File: src/rtl/dmem_arbiter_pkg.sv
// -----------------------------------------------------------------------------
// dmem_arbiter_pkg
// Shared definitions for the data-memory arbiter: FSM state encoding, byte
// enable constants and the helper that picks the first state after a grant.
// -----------------------------------------------------------------------------
package dmem_arbiter_pkg;

  typedef enum logic [1:0] {
    IDLE = 2'd0,
    RD   = 2'd1,
    WR   = 2'd2,
    RESP = 2'd3
  } state_e;

  localparam logic [3:0] BE_FULL = 4'b1111;
  localparam logic [3:0] BE_NONE = 4'b0000;

  // Loads and partial stores need the current word first; full stores go
  // straight to the write; an all-zero enable store touches nothing.
  function automatic state_e first_state(input logic we, input logic [3:0] be);
    if (!we)                return RD;
    else if (be == BE_FULL) return WR;
    else if (be == BE_NONE) return RESP;
    else                    return RD;
  endfunction

endpackage

File: src/rtl/dmem_arbiter_if.sv
// -----------------------------------------------------------------------------
// dmem_arbiter_if
// Bundles both requester ports and the data_memory bus of the arbiter.
//   pX_req/we/addr/wd/be : request and payload from requester X
//   pX_gnt/done/rd       : grant pulse, completion pulse, load data to X
//   mem_A/WD/WE          : address, write data, write enable to data_memory
//   mem_RD               : combinational read data from data_memory
// Modports: master = requesters + memory side, slave = the arbiter.
// -----------------------------------------------------------------------------
interface dmem_arbiter_if #(
  parameter int N = 8,
  parameter int W = 32
);

  logic         p0_req;
  logic         p0_we;
  logic [N-1:0] p0_addr;
  logic [W-1:0] p0_wd;
  logic [3:0]   p0_be;
  logic         p0_gnt;
  logic         p0_done;
  logic [W-1:0] p0_rd;

  logic         p1_req;
  logic         p1_we;
  logic [N-1:0] p1_addr;
  logic [W-1:0] p1_wd;
  logic [3:0]   p1_be;
  logic         p1_gnt;
  logic         p1_done;
  logic [W-1:0] p1_rd;

  logic [N-1:0] mem_A;
  logic [W-1:0] mem_WD;
  logic         mem_WE;
  logic [W-1:0] mem_RD;

  modport master (
    output p0_req, p0_we, p0_addr, p0_wd, p0_be,
    input  p0_gnt, p0_done, p0_rd,
    output p1_req, p1_we, p1_addr, p1_wd, p1_be,
    input  p1_gnt, p1_done, p1_rd,
    input  mem_A, mem_WD, mem_WE,
    output mem_RD
  );

  modport slave (
    input  p0_req, p0_we, p0_addr, p0_wd, p0_be,
    output p0_gnt, p0_done, p0_rd,
    input  p1_req, p1_we, p1_addr, p1_wd, p1_be,
    output p1_gnt, p1_done, p1_rd,
    output mem_A, mem_WD, mem_WE,
    input  mem_RD
  );

endinterface

File: src/rtl/dmem_arbiter_be_merge.sv
// -----------------------------------------------------------------------------
// be_merge
// Byte-lane merge for sub-word stores: lane i of merged_o comes from new_i
// when be_i[i] is set, otherwise from old_i.
//   old_i    : word currently in memory
//   new_i    : lane-aligned store data
//   be_i     : byte enables, bit i = lane i
//   merged_o : word to write back
// -----------------------------------------------------------------------------
module be_merge (
  input  logic [31:0] old_i,
  input  logic [31:0] new_i,
  input  logic [3:0]  be_i,
  output logic [31:0] merged_o
);

  for (genvar i = 0; i < 4; i++) begin : g_lane
    assign merged_o[8*i +: 8] = be_i[i] ? new_i[8*i +: 8] : old_i[8*i +: 8];
  end

endmodule

File: src/rtl/dmem_arbiter.sv
// -----------------------------------------------------------------------------
// dmem_arbiter
// Shares the single-port data_memory between the load/store unit (port 0) and
// the debug/DMA port (port 1). One transaction at a time, req/gnt/done
// handshake, round-robin only when both request in the same IDLE cycle.
// Sub-word stores are done as read-modify-write.
//   clk   : rising-edge clock
//   rst_n : asynchronous active-low reset
//   bus   : requester ports and memory bus (slave modport)
// -----------------------------------------------------------------------------
module dmem_arbiter
  import dmem_arbiter_pkg::*;
#(
  parameter int N = 8,
  parameter int W = 32
) (
  input  logic          clk,
  input  logic          rst_n,
  dmem_arbiter_if.slave bus
);

  state_e       state_q, state_d;
  logic         last_q;
  logic         owner_q;
  logic         we_q;
  logic [N-1:0] addr_q;
  logic [W-1:0] wd_q;
  logic [3:0]   be_q;
  logic [W-1:0] data_q;
  logic [W-1:0] p0_rd_q, p0_rd_d;
  logic [W-1:0] p1_rd_q, p1_rd_d;
  logic [N-1:0] mem_a_q, mem_a_d;
  logic [W-1:0] mem_wd_q, mem_wd_d;

  logic         grant_v;
  logic         grant_id;
  logic         sel_we;
  logic [N-1:0] sel_addr;
  logic [W-1:0] sel_wd;
  logic [3:0]   sel_be;
  logic [W-1:0] merged;
  logic         resp;

  // Arbitration: a lone requester always wins; on conflict the port that
  // did not win last time goes. Grants are suppressed while in reset.
  always_comb begin
    grant_v  = 1'b0;
    grant_id = 1'b0;
    if (rst_n && state_q == IDLE) begin
      if (bus.p0_req && bus.p1_req) begin
        grant_v  = 1'b1;
        grant_id = ~last_q;
      end else if (bus.p0_req) begin
        grant_v  = 1'b1;
        grant_id = 1'b0;
      end else if (bus.p1_req) begin
        grant_v  = 1'b1;
        grant_id = 1'b1;
      end
    end
  end

  assign sel_we   = grant_id ? bus.p1_we   : bus.p0_we;
  assign sel_addr = grant_id ? bus.p1_addr : bus.p0_addr;
  assign sel_wd   = grant_id ? bus.p1_wd   : bus.p0_wd;
  assign sel_be   = grant_id ? bus.p1_be   : bus.p0_be;

  assign bus.p0_gnt = grant_v & ~grant_id;
  assign bus.p1_gnt = grant_v &  grant_id;

  always_comb begin
    state_d = state_q;
    unique case (state_q)
      IDLE:    if (grant_v) state_d = first_state(sel_we, sel_be);
      RD:      state_d = we_q ? WR : RESP;
      WR:      state_d = RESP;
      RESP:    state_d = IDLE;
      default: state_d = IDLE;
    endcase
  end

  be_merge u_be_merge (
    .old_i    (bus.mem_RD),
    .new_i    (wd_q),
    .be_i     (be_q),
    .merged_o (merged)
  );

  // Memory bus is only driven with live values in RD/WR; otherwise it holds
  // whatever it last showed so the memory inputs stay quiet.
  assign mem_a_d    = (state_q == RD || state_q == WR) ? addr_q : mem_a_q;
  assign mem_wd_d   = (state_q == WR) ? wd_q : mem_wd_q;
  assign bus.mem_A  = mem_a_d;
  assign bus.mem_WD = mem_wd_d;
  assign bus.mem_WE = (state_q == WR);

  assign resp        = (state_q == RESP);
  assign bus.p0_done = resp & ~owner_q;
  assign bus.p1_done = resp &  owner_q;

  // Load data is presented during RESP and then held until the next load
  // completes on that port.
  assign p0_rd_d    = (resp && !owner_q && !we_q) ? data_q : p0_rd_q;
  assign p1_rd_d    = (resp &&  owner_q && !we_q) ? data_q : p1_rd_q;
  assign bus.p0_rd  = p0_rd_d;
  assign bus.p1_rd  = p1_rd_d;

  always_ff @(posedge clk or negedge rst_n) begin
    if (!rst_n) begin
      state_q  <= IDLE;
      last_q   <= 1'b1;
      owner_q  <= 1'b0;
      we_q     <= 1'b0;
      addr_q   <= '0;
      wd_q     <= '0;
      be_q     <= '0;
      data_q   <= '0;
      p0_rd_q  <= '0;
      p1_rd_q  <= '0;
      mem_a_q  <= '0;
      mem_wd_q <= '0;
    end else begin
      state_q  <= state_d;
      p0_rd_q  <= p0_rd_d;
      p1_rd_q  <= p1_rd_d;
      mem_a_q  <= mem_a_d;
      mem_wd_q <= mem_wd_d;
      if (grant_v) begin
        owner_q <= grant_id;
        last_q  <= grant_id;
        we_q    <= sel_we;
        addr_q  <= sel_addr;
        wd_q    <= sel_wd;
        be_q    <= sel_be;
      end
      // RD serves both loads and the read half of a partial store; the
      // merged word replaces wd_q so WR simply writes wd_q.
      if (state_q == RD) begin
        if (we_q) wd_q   <= merged;
        else      data_q <= bus.mem_RD;
      end
    end
  end

endmodule

File: src/flat_wrapper.sv
// flat-port wrapper written by rule: the top's interface ports become plain ports
module dmem_arbiter_flat import dmem_arbiter_pkg::*;
#(
  parameter int N = 8,
  parameter int W = 32
)
  (clk, rst_n, bus_p0_req, bus_p0_we, bus_p0_addr, bus_p0_wd, bus_p0_be, bus_p0_gnt, bus_p0_done, bus_p0_rd, bus_p1_req, bus_p1_we, bus_p1_addr, bus_p1_wd, bus_p1_be, bus_p1_gnt, bus_p1_done, bus_p1_rd, bus_mem_A, bus_mem_WD, bus_mem_WE, bus_mem_RD);
  dmem_arbiter_if #(.N(N), .W(W)) bus_i ();
  input  logic clk;
  input  logic rst_n;
  input wire logic [$bits(bus_i.p0_req)-1:0] bus_p0_req;
  input wire logic [$bits(bus_i.p0_we)-1:0] bus_p0_we;
  input wire logic [$bits(bus_i.p0_addr)-1:0] bus_p0_addr;
  input wire logic [$bits(bus_i.p0_wd)-1:0] bus_p0_wd;
  input wire logic [$bits(bus_i.p0_be)-1:0] bus_p0_be;
  output wire logic [$bits(bus_i.p0_gnt)-1:0] bus_p0_gnt;
  output wire logic [$bits(bus_i.p0_done)-1:0] bus_p0_done;
  output wire logic [$bits(bus_i.p0_rd)-1:0] bus_p0_rd;
  input wire logic [$bits(bus_i.p1_req)-1:0] bus_p1_req;
  input wire logic [$bits(bus_i.p1_we)-1:0] bus_p1_we;
  input wire logic [$bits(bus_i.p1_addr)-1:0] bus_p1_addr;
  input wire logic [$bits(bus_i.p1_wd)-1:0] bus_p1_wd;
  input wire logic [$bits(bus_i.p1_be)-1:0] bus_p1_be;
  output wire logic [$bits(bus_i.p1_gnt)-1:0] bus_p1_gnt;
  output wire logic [$bits(bus_i.p1_done)-1:0] bus_p1_done;
  output wire logic [$bits(bus_i.p1_rd)-1:0] bus_p1_rd;
  output wire logic [$bits(bus_i.mem_A)-1:0] bus_mem_A;
  output wire logic [$bits(bus_i.mem_WD)-1:0] bus_mem_WD;
  output wire logic [$bits(bus_i.mem_WE)-1:0] bus_mem_WE;
  input wire logic [$bits(bus_i.mem_RD)-1:0] bus_mem_RD;
  assign bus_i.p0_req = bus_p0_req;
  assign bus_i.p0_we = bus_p0_we;
  assign bus_i.p0_addr = bus_p0_addr;
  assign bus_i.p0_wd = bus_p0_wd;
  assign bus_i.p0_be = bus_p0_be;
  assign bus_p0_gnt = bus_i.p0_gnt;
  assign bus_p0_done = bus_i.p0_done;
  assign bus_p0_rd = bus_i.p0_rd;
  assign bus_i.p1_req = bus_p1_req;
  assign bus_i.p1_we = bus_p1_we;
  assign bus_i.p1_addr = bus_p1_addr;
  assign bus_i.p1_wd = bus_p1_wd;
  assign bus_i.p1_be = bus_p1_be;
  assign bus_p1_gnt = bus_i.p1_gnt;
  assign bus_p1_done = bus_i.p1_done;
  assign bus_p1_rd = bus_i.p1_rd;
  assign bus_mem_A = bus_i.mem_A;
  assign bus_mem_WD = bus_i.mem_WD;
  assign bus_mem_WE = bus_i.mem_WE;
  assign bus_i.mem_RD = bus_mem_RD;
  dmem_arbiter #(.N(N), .W(W)) u_core (.clk(clk), .rst_n(rst_n), .bus(bus_i));
endmodule
File: config.mk
export PLATFORM = ihp-sg13g2
export DESIGN_NAME = dmem_arbiter_flat
export DESIGN_NICKNAME = d
export VERILOG_FILES = /design/src/rtl/dmem_arbiter_pkg.sv /design/src/rtl/dmem_arbiter_if.sv /design/src/rtl/dmem_arbiter_be_merge.sv /design/src/rtl/dmem_arbiter.sv /design/src/flat_wrapper.sv
export SDC_FILE = /design/constraint.sdc
export NUM_CORES = 1
export LEC_CHECK = 0
export BUFFER_PORTS_ARGS = -buffer_cell sg13g2_buf_2
export CAP_MARGIN = 25
export CELL_PAD_IN_SITES_DETAIL_PLACEMENT = 1
export CELL_PAD_IN_SITES_GLOBAL_PLACEMENT = 1
export CORE_MARGIN = 20
export CORE_UTILIZATION = 30
export CTS_CLUSTER_DIAMETER = 40
export DETAILED_ROUTE_END_ITERATION = 16
export PLACE_DENSITY = 0.55
export SLEW_MARGIN = 20
export SYNTH_ARGS = -nofsm -noshare
export SYNTH_HDL_FRONTEND = slang
export SYNTH_SLANG_ARGS = --single-unit
File: constraint.sdc
create_clock -name clk -period 1.3 [get_ports clk]
set_clock_uncertainty 0.1 [all_clocks]
set_input_delay 0.26 -clock clk [delete_from_list [all_inputs] [get_ports clk]]
set_output_delay 0.26 -clock clk [all_outputs]
set_load 0.01 [all_outputs]
# --- Word-level counts from Yosys, hierarchy flattened ---
# Cells that the tools add are included.
word_totals:
  elab_cells: 72
  inputBits: 126
  reg_bits: 185
classes:
  muxes: 28
  eq_ne: 9
  bitwise_logic: 8
  n_reduce_logical: 12
op_table:
  columns: ["cell", "count"]
  rows:
  - ["32-bit 2-to-1 mux", 7]
  - ["8-bit 2-to-1 mux", 6]
  - ["3-bit != test, second input constant", 4]
  - ["1-bit 2-to-1 mux", 9]
  - ["2-bit 2-to-1 mux", 4]
  - ["2-bit one-hot mux with 4 select lines", 1]
  - ["1-bit logical AND", 6]
  - ["1-bit bitwise AND", 4]
  - ["2-bit equality test, second input constant", 2]
  - ["4-bit equality test, second input constant", 1]
  - ["4-bit zero test", 1]
  - ["4-bit 2-to-1 mux", 1]
  - ["1-bit inverter", 4]
  - ["2-bit by 1-bit equality test with 1-bit output, second input constant", 1]
  - ["1-bit zero test", 2]
  - ["2-bit zero test", 1]
  - ["2-bit by 1-bit != test with 1-bit output, second input constant", 1]
  - ["2-bit AND reduction", 1]
  - ["1-bit logical OR", 1]

# --- Depth between registers and ports, before layout ---
# Gate-level depths: netlist of the first run.
logic_depth:
  ltp_word: 11
  mapped_depth: 8
  depth_no_buf: 5

# --- Hierarchy ---
# From an unflattened synthesis of the first run, not the netlist that was laid out.
hier_totals:
  hier_cells: 641
  area_unflattened_um2: 15395.6
by_module_without_submodules:
  columns: ["mod", "area_each_um2", "instances", "cells_per_inst"]
  rows:
  - ["dmem_arbiter", 14633.6, 1, 605]
  - ["be_merge", 762.0, 1, 36]

# --- Worst setup path before layout of the first run ---
# No wires, ideal clock.
synth_path:
  path_type: "register to output"
  from: "register u_core.state_q[1]"
  to: "output port bus_p1_rd[10]"
  stages_incl_launch_ff: 6
  path_buffers: 2
  t_arrival_ns: 0.874
  setup_slack_ns: 0.066
  path_cell_list: "dfrbpq_1 > and3_1 > and2_1 > buf_2 > buf_8 > mux2_1"
synth_between:
  elab_chain_cells: 4
synth_lines:
  columns: ["item", "line_no", "source"]
  rows:
  - ["start: declaration", "dmem_arbiter.sv:22", "state_e state_q, state_d;"]
  - ["start signal: assignment", "dmem_arbiter.sv:123", "state_q <= state_d;"]
  - ["2-bit equality test", "dmem_arbiter.sv:97", "assign resp = (state_q == RESP);"]
  - ["1-bit logical AND (2 in a row)", "dmem_arbiter.sv:104", "assign p1_rd_d = (resp && owner_q && !we_q) ? data_q : p1_rd_q;"]
  - ["32-bit 2-to-1 mux", "dmem_arbiter.sv:104", null]
  - ["end: declaration", "flat_wrapper.sv:26", "output wire logic [$bits(bus_i.p1_rd)-1:0] bus_p1_rd;"]
# Every way passes these cells.

# --- Worst setup path after layout of the first run ---
layout_path:
  from: "register u_core.owner_q"
  to: "output port bus_p0_rd[23]"
layout_between:
  elab_chain_cells: 4
layout_lines:
  columns: ["item", "line_no", "source"]
  rows:
  - ["start: declaration", "dmem_arbiter.sv:24", "logic owner_q;"]
  - ["start signal: assignment", "dmem_arbiter.sv:129", "owner_q <= grant_id;"]
  - ["1-bit zero test", "dmem_arbiter.sv:103", "assign p0_rd_d = (resp && !owner_q && !we_q) ? data_q : p0_rd_q;"]
  - ["1-bit logical AND (2 in a row)", "dmem_arbiter.sv:103", null]
  - ["32-bit 2-to-1 mux", "dmem_arbiter.sv:103", null]
  - ["end: declaration", "flat_wrapper.sv:18", "output wire logic [$bits(bus_i.p0_rd)-1:0] bus_p0_rd;"]
# Every way passes these cells.

==> impl_metrics.tcl, run 1 <==
set metrics [dict create \
    antenna_found_initial 0 \
    dr_wl_metal4_um 109 \
    slew_headroom_pct 90.3 \
    worstSetupEndpointType "output port" \
    core_area_um2 48600 \
    tap_cells 0 \
    ios 235 \
    hold_viol 0 \
    track_usage_pct 7.39 \
    die-height_um 262 \
    vdd_ir_drop_max_mv 9.81 \
    synthDistinctLibCells 30 \
    reg2reg_slack_ns -0.23 \
    grt_pass1_vias 7266 \
    syn_avg_cell_area_um2 24.3 \
    worst_pin_slew_ns 0.243 \
    clkSinkCount 185 \
    yosysTopAreaCell "dfrbpq_1" \
    area_delta_synth_final_pct 47.0 \
    fin_util_pct 44.7 \
    vias_per_cell 5.61 \
    grt_start_max_net_pins 17 \
    crit_type "flop to output port" \
    most-common-layout-cells "258 x buf_2, 182 x dfrbpq_1, 155 x buf_1, 144 x mux2_1, 73 x buf_8" \
    ff2ff_path_depth 18 \
    crit_start "u_core.owner_q" \
    hp-class "primary input to flop" \
    fin_crit_sh_pct 128 \
    clk_latency_ns 0.37 \
    grt_first_pass_wirelength_um 56500 \
    reg2reg_from "u_core.last_q" \
    holdWs_ns 0.0295 \
    yosysWarningCount 1 \
    fin_cells 1151 \
    r2r_end "u_core.last_q" \
    violations "fanout limit, setup timing" \
    layout_commonest_cell "buf_2" \
    netlist.area_leader.share_pct 61.3 \
    powerDensity_nw_per_um2 1240 \
    drive_above_1_share_pct 34.7 \
    crit_required_ns 0.94 \
    setup_violations 109 \
    ys_ff_latch 185 \
    n_fill_cell 3098 \
    wl_per_cell_um 34.3 \
    syn-num-nets 735 \
    ant_nets 0 \
    first_pass_iters 8 \
    h-tree-depth 5 \
    root_buffer "buf_8" \
    globalRouteOverflowTotal 0 \
    drt_first_iter_violations 226 \
    postSynthCellCount 609 \
    crit_end "bus_p0_rd[23]" \
    max_freq_mhz 600 \
    drt-total-wl_um 39500 \
    status "finished, violations left" \
    dpl.hpwl_um 29600 \
    fp.dieW_um 262 \
    place.gp.congestion 0.549 \
    wl_metal2_um 21500 \
    drv_cap 0 \
    clk_pin_slew_worst_paths_ns 0.03 \
    worst_setup_path_start_kind "flop" \
    cts_tree "built" \
    worstPathMaxFanout 8 \
    rsz0062_at_grt "true" \
    cts_buffers 49 \
    drc 0 \
    start_util_pct 30.4 \
    io_buffers 234 \
    crit_arrival_ns 1.31 \
    leakage_uw 1.80 \
    rows 58 \
    dieArea_um2 68600 \
    vias 6456 \
    metal3_wirelength_um 17900 \
    cts_buffer_depth 3 \
    finalWorstSetupSlack_ns -0.367 \
    drv_fanout 1 \
    final_max_slew_viol_count 0 \
    fin_crit_ns 1.67 \
    yosysSeqAreaShare_pct 61.3 \
    pre_cts_ws_ns -0.120 \
    dpl.cell_count 930 \
    diodes 0 \
    syn_area_um2 14800 \
    synth_area_leaders "dfrbpq_1 61%, mux2_1 18%, a221oi_1 2.9%" \
    nets 1272 \
]
## worst min path at each step
stage / from / to / slack [ns] / cells after the start
6_report: bus_p1_wd[17] / u_core.wd_q[17] / 0.03 / 3
3_5_place_dp: u_core.last_q / u_core.last_q / 0.19 / 2
4_1_cts: bus_p1_wd[17] / u_core.wd_q[17] / 0.0001 / 3
3_3_place_gp: u_core.last_q / u_core.last_q / 0.18 / 2
2_1_floorplan: u_core.last_q / u_core.last_q / 0.16 / 2
5_1_grt: bus_p1_wd[6] / u_core.wd_q[6] / 0.008 / 3
## cells in the mapped netlist (all sizes together)
cell type	count
a21o	31
a21oi	4
a221oi	30
a22oi	10
and2	3
and3	3
and4	2
buf	44
dfrbpq	185
inv	48
mux2	148
nand2	4
nand2b	3
nand3	1
nand3b	1
nand4	1
nor2	10
nor3	33
nor4	2
o21ai	44
or2	2
## logic make-up after synthesis
group,synth area share (%)
flip-flops,61.3
multiplexers,18.2
AO/OA/AOI/OAI,9.29
buffers and inverters,6.95
AND/OR/NAND/NOR,4.25
## critical path: stages, from the launching register on
cell and delay, ns:
dfrbpq_2 0.19, buf_1 0.07, nor3_2 0.17, buf_8 0.14, buf_16 0.08, mux2_1 0.18, buf_2 0.10
## final cells by class
cell class / count / area (µm²) / area share [%]
clock buffers: 49 / 1500 / 6.93
clock inverters: 7 / 38.1 / 0.175
inverters: 48 / 281 / 1.29
multi-input cells: 332 / 4720 / 21.7
flip-flops and latches: 185 / 9070 / 41.8
repair buffers: 530 / 6110 / 28.1
## where the power goes
group / internal (µW) / switching, µW
Sequential: 11600 / 740
Combinational: 5370 / 3800
Clock: 3670 / 1850
## routing by layer
layer / share of wire [%] / GRT usage (%) / up-vias
Metal5: 0 / 0 / -
Metal4: 0.28 / 0 / 0
Metal3: 45 / 12.3 / 32
Metal2: 54 / 17.8 / 3009
Metal1: - / - / 3415
## flip-flops by register name, indices dropped and copies added, names as in the netlist
name,cells
u_core.data_q,32
u_core.mem_wd_q,32
u_core.p0_rd_q,32
u_core.p1_rd_q,32
u_core.wd_q,32
u_core.addr_q,8
u_core.mem_a_q,8
u_core.be_q,4
u_core.state_q,2
u_core.last_q,1
u_core.owner_q,1
u_core.we_q,1
## metrics by stage
step | TNS (ns) | power, µW | instance area [µm²]
floorplan | 0 | 16300 | 14800
global placement | -2.55 | 20000 | 17800
detailed placement | -2.68 | 20000 | 17800
CTS | -38.57 | 26800 | 21200
global route | -45.93 | 28400 | 21700
finish | -35.10 | 27000 | 21700
## repair_timing
action / 4_1_cts / 5_1_grt
gates resized for setup: 48 / 42
endpoints found under the hold margin: 70 / 0
hold buffers: 50 / 0
setup buffers: 72 / 52
pin swaps: 6 / 13
setup endpoints to repair: 113 / 161
Power figures use the tool's default switching activity.
==> run 2: changes to the inputs <==
--- a/config.mk
+++ b/config.mk
@@ -5,7 +5,7 @@
 export SDC_FILE = /design/constraint.sdc
 export NUM_CORES = 1
 export LEC_CHECK = 0
-export BUFFER_PORTS_ARGS = -buffer_cell sg13g2_buf_2
+export BUFFER_PORTS_ARGS = -buffer_cell sg13g2_buf_4
 export CAP_MARGIN = 25
 export CELL_PAD_IN_SITES_DETAIL_PLACEMENT = 1
 export CELL_PAD_IN_SITES_GLOBAL_PLACEMENT = 1
==> run 2 against run 1 <==
The run still ends with fanout limit, setup timing unresolved. Global-route usage rose by 0.46 points. Clock-buffer cell count did not move. Die area did not move. First-iteration DRC count rose by 32%. Critical endpoint is now bus_p1_rd[3]. Highest routed layer unchanged.
==> impl_metrics.tcl, run 2 (synthesized netlist as in run 1, its figures left out) <==
set metrics [dict create \
    status "finished, violations left" \
    violations "fanout limit, setup timing" \
    clkSinkCount 185 \
    metal3_wirelength_um 18800 \
    drt_first_iter_violations 299 \
    rows 58 \
    wl_metal2_um 22300 \
    max_stage_delay_ns 0.21 \
    track_usage_pct 7.85 \
    layout_commonest_cell "buf_4" \
    grt_pass1_vias 7518 \
    swShare_pct 23.3 \
    crit_type "flop to output port" \
    most-common-layout-cells "207 x buf_4, 182 x dfrbpq_1, 144 x mux2_1, 138 x buf_1, 107 x buf_8" \
    place.gp.congestion 0.556 \
    fin_util_pct 47.7 \
    nets 1252 \
    rsz0062_at_grt "true" \
    fp.dieW_um 262 \
    io_buffers 234 \
    slew_headroom_pct 89.9 \
    post_dp_cell_area_um2 18900 \
    fin_crit_ns 1.68 \
    ant_nets 0 \
    drt-total-wl_um 41500 \
    vdd_ir_drop_max_mv 23.9 \
    vias 6651 \
    wl_per_cell_um 36.7 \
    tap_cells 0 \
    powerDensity_nw_per_um2 1240 \
    pre_cts_ws_ns -0.107 \
    drive_above_1_share_pct 35.3 \
    h-tree-depth 5 \
    crit_required_ns 0.94 \
    cp_num_buf_inv 3 \
    leakage_uw 1.75 \
    worst_pin_slew_ns 0.253 \
    worstPathCellList "and3_1, and2_2, buf_8, buf_2, mux2_1, buf_4" \
    critPathSlowestCell "dfrbpq_2" \
    worstSetupEndpointType "output port" \
    dr_wl_metal4_um 391 \
    dieArea_um2 68600 \
    clk_latency_ns 0.38 \
    worst_path_dominant_cell_family "simple AND/OR/NAND/NOR gates" \
    combPwrFrac_pct 37.7 \
    ios 235 \
    area_delta_synth_final_pct 56.9 \
    cts_buffer_depth 3 \
    drv_cap 0 \
    fin_area_um2 23200 \
    drv_fanout 1 \
    diodes 0 \
    drc 0 \
    core_area_um2 48600 \
    finalWorstSetupSlack_ns -0.382 \
    dpl.hpwl_um 31600 \
    start_util_pct 30.4 \
    fin_tns_setup_ns -35.42 \
    globalRouteOverflowTotal 0 \
    final_max_slew_viol_count 0 \
    setup_violations 115 \
    hp-class "primary input to flop" \
    p_seq_share_pct 43.1 \
    crit_arrival_ns 1.32 \
    first_pass_iters 4 \
    clkPwrFrac_pct 19.3 \
    vias_per_cell 5.88 \
    power_uw 28800 \
    switchingPower_uw 6700 \
    grt_first_pass_wirelength_um 60200 \
    cts_tree "built" \
    clk_pin_slew_worst_paths_ns 0.03 \
    hold_viol 0 \
    reg2reg_slack_ns -0.03 \
    die-height_um 262 \
    antenna_found_initial 0 \
    worst_setup_path_start_kind "flop" \
    cell_internal_pwr_uw 22100 \
    root_buffer "buf_8" \
    max_freq_mhz 595 \
    worstPathMaxFanout 8 \
    grt_start_max_net_pins 17 \
    fin_crit_sh_pct 129 \
    cts_buffers 49 \
    n_fill_cell 2994 \
]
==> run 2: power groups by stage <==
stage | registers (µW) | clock network, µW | logic [µW]
after floorplan | 12100 | 0 | 4210
after global placement | 12400 | 0 | 8390
after detailed placement | 12500 | 0 | 8540
after CTS | 12400 | 5650 | 10100
after global routing | 12600 | 5910 | 11700
final | 12400 | 5550 | 10900
==> run 2: worst reg2reg max path: cells and delay by family (launching register included) <==
family,cells,stage delay [ns]
compound gates,1,0.09
simple gates,3,0.30
flops,1,0.21
buf+inv,5,0.47
==> run 2: area by class of cell <==
type                       count  area, µm²  area share [%]
inverter                      48        288            1.24
sequential                   185       9070            39.1
clock inverter                 7       38.1           0.164
clock buffer                  49       1500            6.49
timing repair buffer         510       7550            32.6
multi-input combinational    332       4730            20.4
==> run 2: per-layer routing <==
layer	up-vias	GRT usage [%]	part of all wire, %
Metal4	0	0	0.94
Metal5	-	0	0
Metal1	3387	-	-
Metal2	3211	19.4	54
Metal3	53	12.7	45
==> run 2: metrics by stage <==
| step | hold WS (ns) | instances |
|---|---|---|
| 2_1_floorplan | 0.163 | 609 |
| 3_3_place_gp | 0.179 | 923 |
| 3_5_place_dp | 0.189 | 923 |
| 4_1_cts | 0.000255 | 1102 |
| 5_1_grt | 0.00258 | 1131 |
| 6_report | 0.0333 | 1131 |
==> run 2: final timing paths <==
path | startpoint | end | cells after the start
setup / recovery | u_core.state_q[0] | bus_p1_rd[3] | 6
hold / removal | bus_p1_addr[4] | u_core.addr_q[4] | 3
setup reg to reg | u_core.state_q[0] | u_core.wd_q[9] | 9
hold reg to reg | u_core.last_q | u_core.last_q | 2
max in group asynchronous | rst_n | u_core.p1_rd_q[9] | 4
min in group asynchronous | rst_n | u_core.last_q | 2
==> run 2: repair_timing <==
item | 4_1_cts | 5_1_grt
hold buffers | 48 | 1
endpoints found under the hold margin | 70 | 1
setup buffers | 76 | 50
gates resized for setup | 66 | 68
pin swaps | 10 | 16
endpoints found under the setup margin | 108 | 158
==> run 3: changes to the inputs <==
--- a/config.mk
+++ b/config.mk
@@ -9,10 +9,10 @@
 export CAP_MARGIN = 25
 export CELL_PAD_IN_SITES_DETAIL_PLACEMENT = 1
 export CELL_PAD_IN_SITES_GLOBAL_PLACEMENT = 1
-export CORE_MARGIN = 20
 export CORE_UTILIZATION = 30
 export CTS_CLUSTER_DIAMETER = 40
 export DETAILED_ROUTE_END_ITERATION = 16
+export GPL_TIMING_DRIVEN = 0
 export PLACE_DENSITY = 0.55
 export SLEW_MARGIN = 20
 export SYNTH_ARGS = -nofsm -noshare
==> run 3 against run 2 <==
The flow still finishes with violations (fanout limit, setup timing). Global-route usage grew 0.80 points. Utilization grew 2.8 points. Total power grew 4.3%. Sequential power is essentially flat. Critical path depth grew 2. Routed wire length grew 6.2%. Critical path type unchanged.
==> impl_metrics.tcl, run 3 (synthesized netlist as in run 1, its figures left out) <==
set metrics [dict create \
    antenna_found_initial 0 \
    worst_setup_path_start_kind "flop" \
    path_common_cell "buf_16" \
    area_delta_synth_final_pct 65.6 \
    post_dp_cell_area_um2 18600 \
    root_buffer "buf_8" \
    drt-total-wl_um 44100 \
    drc 0 \
    drv_cap 0 \
    wl_per_cell_um 38.8 \
    globalRouteOverflowTotal 0 \
    place.gp.congestion 0.581 \
    drive_above_1_share_pct 39.8 \
    max_stage_delay_ns 0.20 \
    leakage_uw 1.71 \
    hold_viol 0 \
    start_util_pct 30.5 \
    vias 6655 \
    worst_pin_slew_ns 0.310 \
    cp_num_buf_inv 5 \
    status "finished, violations left" \
    worstSetupEndpointType "output port" \
    ios 235 \
    clk_pin_slew_worst_paths_ns 0.03 \
    diodes 0 \
    finalWorstSetupSlack_ns -0.508 \
    pre_cts_ws_ns -1.41 \
    layout_commonest_cell "buf_4" \
    powerDensity_nw_per_um2 1230 \
    vias_per_cell 5.85 \
    rsz0062_at_grt "true" \
    fin_util_pct 50.4 \
    cts_tree "built" \
    worst_path_dominant_cell_family "buffers and inverters" \
    fin_area_um2 24500 \
    crit_type "flop to output port" \
    cts_buffer_depth 3 \
    most-common-layout-cells "208 x buf_4, 182 x dfrbpq_1, 134 x mux2_1, 122 x buf_1, 102 x buf_8" \
    grt_first_pass_wirelength_um 63000 \
    first_pass_iters 4 \
    fin_crit_sh_pct 139 \
    io_buffers 233 \
    violations "fanout limit, setup timing" \
    n_fill_cell 2870 \
    setup_violations 182 \
    worstPathCellList "and3_1, buf_1, and2_1, buf_8, buf_16, buf_16, mux2_1, buf_4" \
    slew_headroom_pct 87.6 \
    dpl.hpwl_um 33100 \
    core_area_um2 48500 \
    max_freq_mhz 553 \
    tap_cells 0 \
    fp.dieW_um 257 \
    track_usage_pct 8.66 \
    worstPathMaxFanout 8 \
    fin_tns_setup_ns -49.20 \
    h-tree-depth 5 \
    nets 1258 \
    dieArea_um2 66000 \
    critPathSlowestCell "dfrbpq_2" \
    clkSinkCount 185 \
    crit_required_ns 0.94 \
    fin_crit_ns 1.81 \
    grt_start_max_net_pins 17 \
    cts_buffers 49 \
    clk_latency_ns 0.37 \
    ant_nets 0 \
    die-height_um 257 \
    hp-class "primary input to flop" \
    drt_first_iter_violations 260 \
    final_max_slew_viol_count 0 \
    grt_pass1_vias 7621 \
    rows 58 \
    drv_fanout 1 \
    vdd_ir_drop_max_mv 11.2 \
    crit_arrival_ns 1.45 \
]
-- run 3: changes by cell type in the layout (fill, tap and decap cells not counted), sizes merged --
cell	previous run	this run
dlygate4sd3	49	47
buf	510	518
-- run 3: worst paths after layout --
kind	start	end	cells past startpoint	slack, ns
max	u_core.owner_q	bus_p1_rd[23]	8	-0.51
min	bus_p1_addr[6]	u_core.addr_q[6]	3	0.03
max reg2reg	u_core.state_q[0]	u_core.wd_q[0]	13	-0.19
min reg2reg	u_core.last_q	u_core.last_q	2	0.19
max in group asynchronous	rst_n	u_core.data_q[17]	4	0.20
min in group asynchronous	rst_n	u_core.wd_q[0]	2	0.11
-- run 3: worst reg2reg max path, delay by kind of cell, from the launching register on --
kind | cells | stage delay [ns]
flip-flops | 1 | 0.20
buffers and inverters | 9 | 0.66
AO/OA/AOI/OAI | 1 | 0.12
AND/OR/NAND/NOR | 3 | 0.27
-- run 3: metal layers --
layer	share of wire, %	GRT usage [%]	vias up	wire, µm
Metal5	0	0	-	0
Metal4	0.73	0.0525	0	321
Metal3	44	14.1	45	19600
Metal2	55	21.1	3216	24200
Metal1	-	-	3394	-
-- run 3: where the power goes --
group	internal (µW)	switching [µW]
logic	7730	4370
clock network	3670	1880
registers	11600	835
total	23000	7080
-- run 3: per-stage QoR --
stage | hold slack [ns] | std cells | power, µW
3_3_place_gp | 0.175 | 842 | 20500
5_1_grt | 0.00607 | 1137 | 31400
4_1_cts | 0.00278 | 1086 | 28600
2_1_floorplan | 0.163 | 609 | 16300
6_report | 0.0285 | 1137 | 30100
3_5_place_dp | 0.178 | 908 | 20900
-- run 3: cell type report --
| class | instances | area [µm²] | area share [%] |
|---|---|---|---|
| flip-flops and latches | 185 | 9070 | 37.1 |
| repair buffers | 473 | 7510 | 30.7 |
| multi-input cells | 332 | 4900 | 20.0 |
| clock buffers | 49 | 1500 | 6.15 |
| plain buffers | 43 | 1160 | 4.75 |
| inverters | 48 | 292 | 1.19 |
| clock inverters | 7 | 38.1 | 0.156 |
-- run 3: repair_timing --
| action | 4_1_cts | 5_1_grt |
|---|---|---|
| endpoints found under the setup margin | 273 | 177 |
| gates resized for setup | 154 | 140 |
| setup buffers | 77 | 56 |
| endpoints found under the hold margin | 67 | 0 |
| hold buffers | 47 | 0 |
| pin swaps | 13 | 41 |
